`config.mk`:
```
export PLATFORM = asap7
export DESIGN_NAME = player_mover
export DESIGN_NICKNAME = d
export VERILOG_FILES = /design/src/rtl/player_mover.sv
export SDC_FILE = /design/constraint.sdc
export NUM_CORES = 1
export LEC_CHECK = 0
export BUFFER_PORTS_ARGS = -buffer_cell BUFx2_ASAP7_75t_R
export CAP_MARGIN = 10
export CORE_MARGIN = 2.5
export CORE_UTILIZATION = 53
export CORNER = BC
export DETAILED_ROUTE_END_ITERATION = 10
export GPL_TIMING_DRIVEN = 0
export HOLD_SLACK_MARGIN = 5.0
export PLACE_DENSITY = 0.78
export SLEW_MARGIN = 10
export SYNTH_ARGS = -nofsm -noshare
export SYNTH_HDL_FRONTEND = slang
export SYNTH_SLANG_ARGS = --single-unit
```
`constraint.sdc`:
```
# times in ps, capacitances in fF
create_clock -name clk_in -period 230 [get_ports clk_in]
set_input_delay 46 -clock clk_in [delete_from_list [all_inputs] [get_ports clk_in]]
set_output_delay 46 -clock clk_in [all_outputs]
set_load 10 [all_outputs]
```
`src/rtl/player_mover.sv`:
```
// player_mover: movement stage of the player sprite.
//
// Converts each rising edge of the divided move clock into a one-cycle tick
// in the clk_in domain. On every tick it steps the player position by STEP
// pixels towards the highest-priority held button (up > down > left > right).
// Screen coordinates are used, so "up" decreases y.
//
// Optional feature macro: PLAYER_WRAP_EN
//   defined   -> toroidal playfield, position wraps; the EDGE state is unused
//   undefined -> position clamps at 0 / MAX and the FSM pins in EDGE
//
// Ports:
//   clk_in      system clock
//   reset       asynchronous, active-high reset
//   move_clk    divided move clock (asynchronous level)
//   btn_up/down/left/right  raw active-high buttons (asynchronous)
//   pos_x/pos_y player position (10 bit each)
//   dir         last heading: 00 up, 01 down, 10 left, 11 right
//   moving      high while the FSM is in MOVE
//   at_edge     last executed step was clamped or wrapped at a boundary
//   step_cnt    executed steps, saturating at 16'hFFFF
module player_mover #(
    parameter int X_MAX  = 639,
    parameter int Y_MAX  = 479,
    parameter int X_INIT = 320,
    parameter int Y_INIT = 240,
    parameter int STEP   = 4
) (
    input  logic        clk_in,
    input  logic        reset,
    input  logic        move_clk,
    input  logic        btn_up,
    input  logic        btn_down,
    input  logic        btn_left,
    input  logic        btn_right,
    output logic [9:0]  pos_x,
    output logic [9:0]  pos_y,
    output logic [1:0]  dir,
    output logic        moving,
    output logic        at_edge,
    output logic [15:0] step_cnt
);

    typedef enum logic [1:0] {
        ST_IDLE = 2'b00,
        ST_MOVE = 2'b01,
        ST_EDGE = 2'b10
    } state_t;

    localparam logic [1:0] DIR_UP    = 2'b00;
    localparam logic [1:0] DIR_DOWN  = 2'b01;
    localparam logic [1:0] DIR_LEFT  = 2'b10;
    localparam logic [1:0] DIR_RIGHT = 2'b11;

    // 11-bit working constants so pos + STEP can never overflow
    localparam logic [10:0] STEP_W   = 11'(STEP);
    localparam logic [10:0] X_MAX_W  = 11'(X_MAX);
    localparam logic [10:0] Y_MAX_W  = 11'(Y_MAX);
    localparam logic [10:0] X_SPAN_W = 11'(X_MAX + 1);
    localparam logic [10:0] Y_SPAN_W = 11'(Y_MAX + 1);

`ifdef PLAYER_WRAP_EN
    localparam logic CLAMP_EN_C = 1'b0;
`else
    localparam logic CLAMP_EN_C = 1'b1;
`endif

    logic        mclk_s1_r, mclk_s2_r, mclk_hist_r;
    logic [3:0]  btn_s1_r, btn_s2_r;
    state_t      state_r, state_nxt_s;
    logic [9:0]  pos_x_r, pos_y_r;
    logic [1:0]  dir_r;
    logic        moving_r, at_edge_r;
    logic [15:0] step_cnt_r;

    logic        tick_s;
    logic        req_vld_s;
    logic [1:0]  req_dir_s;
    logic [10:0] px_ext_s, py_ext_s, nx_s, ny_s;
    logic        hit_s;
    logic        do_step_s;

    // Synchronizers for move_clk (plus edge history) and the four buttons
    always_ff @(posedge clk_in or posedge reset) begin
        if (reset) begin
            mclk_s1_r   <= 1'b0;
            mclk_s2_r   <= 1'b0;
            mclk_hist_r <= 1'b0;
            btn_s1_r    <= 4'b0000;
            btn_s2_r    <= 4'b0000;
        end else begin
            mclk_s1_r   <= move_clk;
            mclk_s2_r   <= mclk_s1_r;
            mclk_hist_r <= mclk_s2_r;
            btn_s1_r    <= {btn_up, btn_down, btn_left, btn_right};
            btn_s2_r    <= btn_s1_r;
        end
    end

    assign tick_s = mclk_s2_r & ~mclk_hist_r;

    // Priority decode of the synchronized buttons: up > down > left > right
    always_comb begin
        req_vld_s = |btn_s2_r;
        req_dir_s = DIR_RIGHT;
        if (btn_s2_r[3]) begin
            req_dir_s = DIR_UP;
        end else if (btn_s2_r[2]) begin
            req_dir_s = DIR_DOWN;
        end else if (btn_s2_r[1]) begin
            req_dir_s = DIR_LEFT;
        end else begin
            req_dir_s = DIR_RIGHT;
        end
    end

    // Candidate position for a step in the requested direction, with boundary handling
    always_comb begin
        px_ext_s = {1'b0, pos_x_r};
        py_ext_s = {1'b0, pos_y_r};
        nx_s     = px_ext_s;
        ny_s     = py_ext_s;
        hit_s    = 1'b0;
        case (req_dir_s)
            DIR_UP: begin
                if (py_ext_s < STEP_W) begin
                    hit_s = 1'b1;
                    ny_s  = CLAMP_EN_C ? 11'd0 : (py_ext_s + Y_SPAN_W - STEP_W);
                end else begin
                    ny_s  = py_ext_s - STEP_W;
                end
            end
            DIR_DOWN: begin
                if ((py_ext_s + STEP_W) > Y_MAX_W) begin
                    hit_s = 1'b1;
                    ny_s  = CLAMP_EN_C ? Y_MAX_W : (py_ext_s + STEP_W - Y_SPAN_W);
                end else begin
                    ny_s  = py_ext_s + STEP_W;
                end
            end
            DIR_LEFT: begin
                if (px_ext_s < STEP_W) begin
                    hit_s = 1'b1;
                    nx_s  = CLAMP_EN_C ? 11'd0 : (px_ext_s + X_SPAN_W - STEP_W);
                end else begin
                    nx_s  = px_ext_s - STEP_W;
                end
            end
            DIR_RIGHT: begin
                if ((px_ext_s + STEP_W) > X_MAX_W) begin
                    hit_s = 1'b1;
                    nx_s  = CLAMP_EN_C ? X_MAX_W : (px_ext_s + STEP_W - X_SPAN_W);
                end else begin
                    nx_s  = px_ext_s + STEP_W;
                end
            end
            default: begin
                nx_s  = px_ext_s;
                ny_s  = py_ext_s;
                hit_s = 1'b0;
            end
        endcase
    end

    // Next-state logic; decides whether this tick executes a step
    always_comb begin
        state_nxt_s = state_r;
        do_step_s   = 1'b0;
        if (tick_s) begin
            case (state_r)
                ST_IDLE, ST_MOVE: begin
                    if (req_vld_s) begin
                        do_step_s = 1'b1;
                    end else begin
                        do_step_s = 1'b0;
                    end
                end
                ST_EDGE: begin
                    // dir_r is the heading that pinned us, so the same request is blocked
                    if (req_vld_s && (req_dir_s != dir_r)) begin
                        do_step_s = 1'b1;
                    end else begin
                        do_step_s = 1'b0;
                    end
                end
                default: begin
                    do_step_s = 1'b0;
                end
            endcase
            if (!req_vld_s) begin
                state_nxt_s = ST_IDLE;
            end else if (do_step_s) begin
                state_nxt_s = (hit_s & CLAMP_EN_C) ? ST_EDGE : ST_MOVE;
            end else begin
                state_nxt_s = state_r;
            end
        end else begin
            state_nxt_s = state_r;
        end
    end

    // State and registered outputs
    always_ff @(posedge clk_in or posedge reset) begin
        if (reset) begin
            state_r    <= ST_IDLE;
            pos_x_r    <= 10'(X_INIT);
            pos_y_r    <= 10'(Y_INIT);
            dir_r      <= DIR_UP;
            moving_r   <= 1'b0;
            at_edge_r  <= 1'b0;
            step_cnt_r <= 16'd0;
        end else begin
            state_r  <= state_nxt_s;
            moving_r <= (state_nxt_s == ST_MOVE);
            if (do_step_s) begin
                pos_x_r   <= nx_s[9:0];
                pos_y_r   <= ny_s[9:0];
                dir_r     <= req_dir_s;
                at_edge_r <= hit_s;
                if (step_cnt_r != 16'hFFFF) begin
                    step_cnt_r <= step_cnt_r + 16'd1;
                end
            end
        end
    end

    assign pos_x    = pos_x_r;
    assign pos_y    = pos_y_r;
    assign dir      = dir_r;
    assign moving   = moving_r;
    assign at_edge  = at_edge_r;
    assign step_cnt = step_cnt_r;

endmodule
```
# [Word-level counts from Yosys, hierarchy flattened]
# Cells that the tools add are included.
[totals] regBits=53 inputBits=7 out_inout_bits=40
[op_classes] n_addsub=5 magnitude_cmp=4 n_eq_ne=8 n_mux=23 bitwise=2 n_reduce_logical=10
[ops] operator="$mux W10" count=4
[ops] operator="$pmux W10 S2" count=2
[ops] operator="$add A10 B3 Y11 const B" count=2
[ops] operator="$lt A10 B3 Y1 const B" count=2
[ops] operator="$sub A10 B3 Y10 const B" count=2
[ops] operator="$add A16 B1 Y16 const B" count=1
[ops] operator="$ne A16 B16 Y1 const B" count=1
[ops] operator="$mux W2" count=6
[ops] operator="$gt A11 B10 Y1 const B" count=1
[ops] operator="$gt A11 B9 Y1 const B" count=1
[ops] operator="$mux W1" count=9
[ops] operator="$eq A2 B1 Y1 const B" count=3
[ops] operator="$eq A2 B2 Y1 const B" count=3
[ops] operator="$reduce_and A2 Y1" count=3
[ops] operator="$logic_not A2 Y1" count=2
[ops] operator="$pmux W1 S4" count=1
[ops] operator="$reduce_bool A2 Y1" count=2
[ops] operator="$reduce_or A4 Y1" count=1
[ops] operator="$ne A2 B2 Y1" count=1
[ops] operator="$pmux W1 S2" count=1
[ops] operator="$reduce_or A2 Y1" count=1
[ops] operator="$and A1 B1 Y1" count=1
[ops] operator="$logic_and A1 B1 Y1" count=1
[ops] operator="$not A1 Y1" count=1

# [Logic depth before layout (Yosys ltp)]
# Gate-level depths: netlist of the first run.
[logic_depth] word_depth=12 ltp_mapped=9 depth_no_buf=6

# [Least setup slack after synthesis of the first run]
# Ideal clock, no wire load.
[synth_path] kind="register to register" start="reg dir_r[1] (netlist: dir[1])" end="reg pos_x_r[8] (netlist: pos_x[8])" setup_time_ps=14.7 arrival_ps=227.0 path_slack_ps=-11.7 path_stages_with_launch=8 path_buffers=1 synth_period_minus_slack_ps=241.7 cell_sequence="DFFASRHQNx1 -> INVx1 -> OA211x2 -> AND2x2 -> OA211x2 -> BUFx2 -> AND5x1 -> AO211x2"
[synth_between] elab_chain_len=7
[synth_rtl] element="start: declaration" line="72" source="logic [1:0] dir_r;"
[synth_rtl] element="start signal: assignment" line="218" source="dir_r <= req_dir_s;"
[synth_rtl] element="$ne A2 B2 Y1" line="180" source="if (req_vld_s && (req_dir_s != dir_r)) begin"
[synth_rtl] element="$logic_and A1 B1 Y1" line="180"
[synth_rtl] element="$mux W1" line="180"
[synth_rtl] element="$pmux W1 S2" line="170" source="case (state_r)"
[synth_rtl] element="$mux W1 (2 in a row)" line="169" source="if (tick_s) begin"
[synth_rtl] element="$reduce_and A2 Y1 (no line)"
[synth_rtl] element="end signal: assignment" line="206" source="pos_x_r <= 10'(X_INIT);"
[synth_rtl] element="end signal: assignment" line="216" source="pos_x_r <= nx_s[9:0];"
[synth_rtl] element="end: declaration" line="71" source="logic [9:0] pos_x_r, pos_y_r;"
# No other way between the ends. The select of a mux whose other input is x is not followed.
# A chain may end at the register's enable or synchronous reset.

# [Worst setup path in the final report of the first run]
[layout_path] start="reg btn_s2_r[3]" end="reg moving_r (netlist: moving)"
[layout_between] elab_chain_len=10
[layout_rtl] element="start: declaration" line="69" source="logic [3:0] btn_s1_r, btn_s2_r;"
[layout_rtl] element="start signal: assignment" line="96" source="btn_s2_r <= btn_s1_r;"
[layout_rtl] element="$mux W2" line="106" source="if (btn_s2_r[3]) begin"
[layout_rtl] element="$ne A2 B2 Y1" line="180"
[layout_rtl] element="$logic_and A1 B1 Y1" line="180"
[layout_rtl] element="$mux W1" line="180"
[layout_rtl] element="$pmux W1 S2" line="170"
[layout_rtl] element="$mux W1" line="169"
[layout_rtl] element="$mux W2" line="192" source="end else if (do_step_s) begin"
[layout_rtl] element="$mux W2 *" line="190" source="if (!req_vld_s) begin"
[layout_rtl] element="$mux W2 *" line="169"
[layout_rtl] element="$eq A2 B1 Y1 *" line="214" source="moving_r <= (state_nxt_s == ST_MOVE);"
[layout_rtl] element="end signal: assignment" line="214"
[layout_rtl] element="end: declaration" line="73" source="logic moving_r, at_edge_r;"
# Every way passes the cells marked *; elsewhere a longest branch is shown, timed or not. The select of a mux whose other input is x is not followed.

==> impl_metrics.tcl, run 1 <==
set metrics [dict create \
    synth_warnings 1 \
    cts_buffer_depth 2 \
    placed_area_um2 54.2 \
    crit_fanout 10 \
    wirelength_um 960 \
    seqCellArea_um2 19.3 \
    core_area_um2 82.8 \
    grt_pass1_wl_um 1520 \
    htree_levels 2 \
    synth_area_leaders "DFFASRHQNx1 (42%), INVx1 (5.1%), XNOR2x2 (4.8%)" \
    drv_cap 0 \
    synth_top_area_cell "DFFASRHQNx1" \
    synthCells 335 \
    multiInputGateArea_um2 22.6 \
    p_per_area_mw_per_mm2 25800 \
    cp_cell_sequence "BUFx4f > AND2x2 > NAND2x1 > OR3x2 > AND4x1 > OR3x2 > OA211x2" \
    avgViaCountPerCell 6.62 \
    yosys_register_bits 51 \
    io_buffers 46 \
    drtIter0Drc 99 \
    rows 33 \
    final_cells 534 \
    grt_usage 0.0545 \
    syn_area_um2 46.4 \
    die_h_um 14.4 \
    cp_slowest_stage_delay_ps 52 \
    layout_common_cells "BUFx2 (64), INVx1 (51), DFFASRHQNx1 (51), TIEHIx1 (51), BUFx3 (27)" \
    layout_commonest_cell "BUFx2" \
    gp_congestion 0.554 \
    wire_per_inst_um 1.80 \
    cts_tree "built" \
    cp_top_family "simple AND/OR/NAND/NOR gates" \
    syn2layout_area_growth_pct 24.5 \
    grt_overflow_total 0 \
    first_global_vias 3112 \
    crit_type "reg -> reg" \
    drc 0 \
    synth-async-reset-ratio 1.00 \
    place_inst 498 \
    path_clk_slew_ps 38 \
    fmax_mhz 4420 \
    vias 3537 \
    die_w_um 14.4 \
    worst_slew_pin_slew_ps 57.3 \
    setup_viol 0 \
    total_power_mw 1.49 \
    grt_max_degree 40 \
    hold_violations 0 \
    arrival_ps 268 \
    design_area_um2 57.7 \
    crit_slowest_cell "DFFASRHQNx1" \
    timing.final.crit_share 0.983 \
    synth_flop_cell "DFFASRHQNx1" \
    crit_top_cell "OR3x2" \
    crit_buf_inv 1 \
    antenna_left 0 \
    skew_ps 6.74 \
    ir_drop_mv 7.89 \
    maxSlewHeadroom 0.821 \
    io_pins 47 \
    synth_top_area_frac 0.417 \
    cts_buffers 5 \
    slew_violations 0 \
    dr.pass1.iters 4 \
    period_minus_slack_ps 226 \
    crit_path_start_kind "register" \
    ys_types 36 \
    diodes 0 \
    fill_cells 432 \
    start_util 0.560 \
    place_hpwl_um 715 \
    fin_nets 474 \
    drive_gt1_frac 0.370 \
    fin_hold_ws_ps 7.43 \
    die-area_um2 206 \
    cp.required_ps 272 \
    syn-mean-instance-area_um2 0.138 \
    root_buffer "BUFx2" \
    clkLatencyLatePin_ps 44 \
    yosysSeqAreaShare 0.417 \
    p_leak_nw 31.1 \
    hold_class "in -> async" \
    cts.sinks 51 \
    status "complete, no violations" \
    crit_path_end_kind "register" \
]
[through the flow]
| step | util | setup TNS, ps | worst slack [ps] |
|---|---|---|---|
| floorplan | - | 0 | 1.36 |
| global placement | 0.651 | -98.2 | -13.0 |
| detailed placement | 0.655 | -101 | -12.7 |
| CTS | 0.677 | -1.21 | -1.21 |
| global route | 0.697 | -1.84 | -0.775 |
| finish | 0.697 | 0 | 4.00 |
[synthesized netlist by cell type (3+ instances only)]
cell         instances
AO211x2              3
OR4x1               10
OR2x2                5
AOI22x1              4
BUFx6f               3
AO221x1              4
OAI21x1              8
AO21x1              19
BUFx4f               5
OAI22x1              4
AND4x1              12
NOR2x1              10
OA21x2               8
AO32x1               5
AOI211x1             3
OA211x2             11
AOI21x1              9
NAND2x1             16
AND3x1              11
AND2x2              15
OR3x1               23
XNOR2x2             14
DFFASRHQNx1         51
INVx1               54
BUFx2               13
[power breakdown]
group | internal [mW] | switching (mW) | leakage [nW]
clock | 0.0564 | 0.113 | 0.500
sequential | 0.358 | 0.0558 | 5.69
combinational | 0.367 | 0.542 | 24.9
total | 0.781 | 0.710 | 31.1
[worst paths after layout]
check                                      start                    to  slack (ps)  depth (start not counted)
max                        btn_s2_r[3]$_DFF_PP0_      moving$_DFF_PP0_           4                          7
min                                        reset  pos_x[0]$_DFFE_PP0P_           7                          2
max reg2reg                btn_s2_r[3]$_DFF_PP0_      moving$_DFF_PP0_           4                          7
min reg2reg                  mclk_s1_r$_DFF_PP0_   mclk_s2_r$_DFF_PP0_          26                          1
max in group asynchronous                  reset  pos_y[6]$_DFFE_PP1P_         161                          3
min in group clk_in                     move_clk   mclk_s1_r$_DFF_PP0_          11                          2
[per-layer routing]
metal	routed length, um	track usage
M7	0	0
M6	0	0
M5	13	0.00845
M4	105	0.0230
M3	493	0.114
M2	347	0.118
[sequential cells by signal, indices dropped and copies added (netlist names), 2 cells and up]
signal	cells
step_cnt	16
btn_s2_r	4
state_r	2
btn_s1_r	4
pos_y	9
dir	2
pos_x	9
[cell type report]
cell class | count | area share
Clock buffer | 6 | 0.00935
Inverter | 54 | 0.0417
Sequential cell | 51 | 0.335
Tap cell | 66 | 0.0334
Clock inverter | 2 | 0.00303
Tie cell | 51 | 0.0387
Multi-Input combinational cell | 206 | 0.392
Timing Repair Buffer | 76 | 0.106
Buffer | 22 | 0.0404
[repair_timing]
| action | CTS | global route |
|---|---|---|
| endpoints found under the setup margin | 13 | 16 |
| gates resized for setup | 3 | 8 |
| setup buffers | 8 | 16 |
| hold buffers | 5 | 0 |
| pin swaps | 2 | 5 |
| endpoints found under the hold margin | 5 | 0 |
[cell families (layout without fill, tap and decap cells)]
family / after synthesis / count (layout) / share of synthesized area
AND/OR/NAND/NOR: 111 / 111 / 0.223
AO/OA/AOI/OAI: 81 / 81 / 0.213
flip-flops: 51 / 51 / 0.417
XOR/XNOR: 14 / 14 / 0.0484
other: 1 / 51 / 0.000944
buffers and inverters: 77 / 160 / 0.0972
(Power assumes the default switching activity.)
==> run 2, diff against run 1 <==
--- a/config.mk
+++ b/config.mk
@@ -13,8 +13,7 @@
 export DETAILED_ROUTE_END_ITERATION = 10
 export GPL_TIMING_DRIVEN = 0
 export HOLD_SLACK_MARGIN = 5.0
-export PLACE_DENSITY = 0.78
-export SLEW_MARGIN = 10
+export PLACE_DENSITY = 0.74
 export SYNTH_ARGS = -nofsm -noshare
 export SYNTH_HDL_FRONTEND = slang
 export SYNTH_SLANG_ARGS = --single-unit
==> impl_metrics.tcl, run 2 (synthesis results as in run 1) <==
set metrics [dict create \
    cts.sinks 51 \
    die_h_um 14.4 \
    crit_fanout 9 \
    io_pins 47 \
    slew_violations 0 \
    drv_cap 0 \
    largest_reg_flops 16 \
    die-area_um2 206 \
    crit_path_start_kind "register" \
    drc 0 \
    start_util 0.560 \
    avgViaCountPerCell 6.65 \
    grt_overflow_total 0 \
    die_w_um 14.4 \
    worst_slew_pin_slew_ps 121 \
    drive_gt1_frac 0.372 \
    layout_common_cells "BUFx2 (64), INVx1 (52), DFFASRHQNx1 (51), TIEHIx1 (51), BUFx3 (28)" \
    syn2layout_area_growth_pct 25.7 \
    grt_usage 0.0551 \
    wire_per_inst_um 1.83 \
    period_minus_slack_ps 226 \
    grt_max_degree 23 \
    fill_cells 468 \
    maxSlewHeadroom 0.622 \
    root_buffer "BUFx2" \
    cp_top_family "simple AND/OR/NAND/NOR gates" \
    pre_cts_ws_ps -14.8 \
    placed_area_um2 54.4 \
    cts_buffers 5 \
    hold_class "in -> reg" \
    drtIter0Drc 122 \
    crit_type "reg -> reg" \
    p_per_area_mw_per_mm2 25700 \
    crit_buf_inv 3 \
    antenna_left 0 \
    skew_ps 6.40 \
    vias 3562 \
    total_power_mw 1.50 \
    core_area_um2 82.8 \
    layout_setup_ws_ps 4.16 \
    design_area_um2 58.3 \
    diodes 0 \
    status "complete, no violations" \
    timing.final.crit_share 0.982 \
    setup_viol 0 \
    arrival_ps 259 \
    rows 33 \
    rsz0062_at_grt "yes" \
    path_clk_slew_ps 40 \
    io_buffers 46 \
    crit_top_cell "BUFx6f" \
    p_leak_nw 31.5 \
    grt_pass1_wl_um 1530 \
    cts_tree "built" \
    wirelength_um 979 \
    layout_commonest_cell "BUFx2" \
    place_hpwl_um 742 \
    cp_slowest_stage_delay_ps 48 \
    seqCellArea_um2 19.3 \
    fmax_mhz 4430 \
    clkLatencyLatePin_ps 46 \
    hold_violations 0 \
    fin_nets 476 \
    htree_levels 2 \
    gp_congestion 0.563 \
    crit_slowest_cell "DFFASRHQNx1" \
    cp.required_ps 263 \
    first_global_vias 3151 \
    ir_drop_mv 6.41 \
    multiInputGateArea_um2 22.7 \
    crit_path_end_kind "register" \
    cp_cell_sequence "BUFx6f > AND3x1 > BUFx6f > AND2x4 > OR2x6 > AO211x2 > BUFx6f > OR4x1 > XNOR2x2" \
    dr.pass1.iters 4 \
    cts_buffer_depth 2 \
]
[run 2: cell count changes in the layout (fill, tap and decap cells not counted)]
cell          change
INVx3             -1
BUFx10            +1
INVx5             +1
BUFx3             +1
BUFx8             -1
BUFx4f            -1
INVx2             -1
NAND2x2           +1
NAND2x1           -1
INVx1             +1
CKINVDCx6p67      +1
BUFx6f            +1
[run 2: metal layers]
layer / track usage / routed length (um)
M2: 0.120 / 357
M3: 0.116 / 507
M4: 0.0211 / 94
M5: 0.00807 / 19
M6: 0 / 0
M7: 0 / 0
[run 2: path summary, 6_finish.rpt]
| kind | startpoint | endpoint | slack (ps) | cells past startpoint |
|---|---|---|---|---|
| min in group asynchronous | reset | btn_s1_r[1]$_DFF_PP0_ | 21 | 2 |
| hold reg to reg | mclk_s2_r$_DFF_PP0_ | mclk_hist_r$_DFF_PP0_ | 31 | 1 |
| setup / recovery | btn_s2_r[1]$_DFF_PP0_ | step_cnt[13]$_DFFE_PP0P_ | 4 | 9 |
| setup reg to reg | btn_s2_r[1]$_DFF_PP0_ | step_cnt[13]$_DFFE_PP0P_ | 4 | 9 |
| max in group asynchronous | reset | step_cnt[13]$_DFFE_PP0P_ | 122 | 4 |
| hold / removal | btn_right | btn_s1_r[0]$_DFF_PP0_ | 7 | 2 |
[run 2: worst register-to-register path: stages (launching register included)]
cell and delay, ps:
DFFASRHQNx1 48, BUFx6f 15, AND3x1 13, BUFx6f 16
AND2x4 17, OR2x6 20, AO211x2 19, BUFx6f 16
OR4x1 29, XNOR2x2 21
[run 2: metrics by stage]
| step | std cells | hold slack (ps) | TNS, ps | util |
|---|---|---|---|---|
| 2_1_floorplan | 385 | 30.8 | 0 | - |
| 3_3_place_gp | 497 | 31.0 | -109 | 0.651 |
| 3_5_place_dp | 499 | 31.1 | -108 | 0.657 |
| 4_1_cts | 523 | 7.24 | -1.03 | 0.686 |
| 5_1_grt | 536 | 5.05 | -1.67 | 0.704 |
| 6_report | 536 | 7.45 | 0 | 0.704 |
[run 2: power breakdown]
part | internal (mW) | leakage, nW | total (mW) | switching (mW)
Sequential | 0.358 | 5.69 | 0.413 | 0.0549
Combinational | 0.370 | 25.3 | 0.913 | 0.543
Clock | 0.0449 | 0.496 | 0.170 | 0.125
[run 2: cell type report]
| class | count | area share |
|---|---|---|
| plain buffers | 21 | 0.0390 |
| flip-flops and latches | 51 | 0.332 |
| clock inverters | 3 | 0.00951 |
| repair buffers | 79 | 0.112 |
| inverters | 54 | 0.0410 |
| well taps | 66 | 0.0330 |
| multi-input cells | 206 | 0.389 |
| clock buffers | 5 | 0.00625 |
| tie cells | 51 | 0.0383 |
[run 2: timing repair]
item / in CTS / in global routing
setup buffers: 11 / 15
hold endpoints to repair: 5 / 0
pin swaps: 1 / 7
setup endpoints to repair: 13 / 15
gates cloned: 0 / 0
hold buffers: 5 / 0
resized for setup: 4 / 10
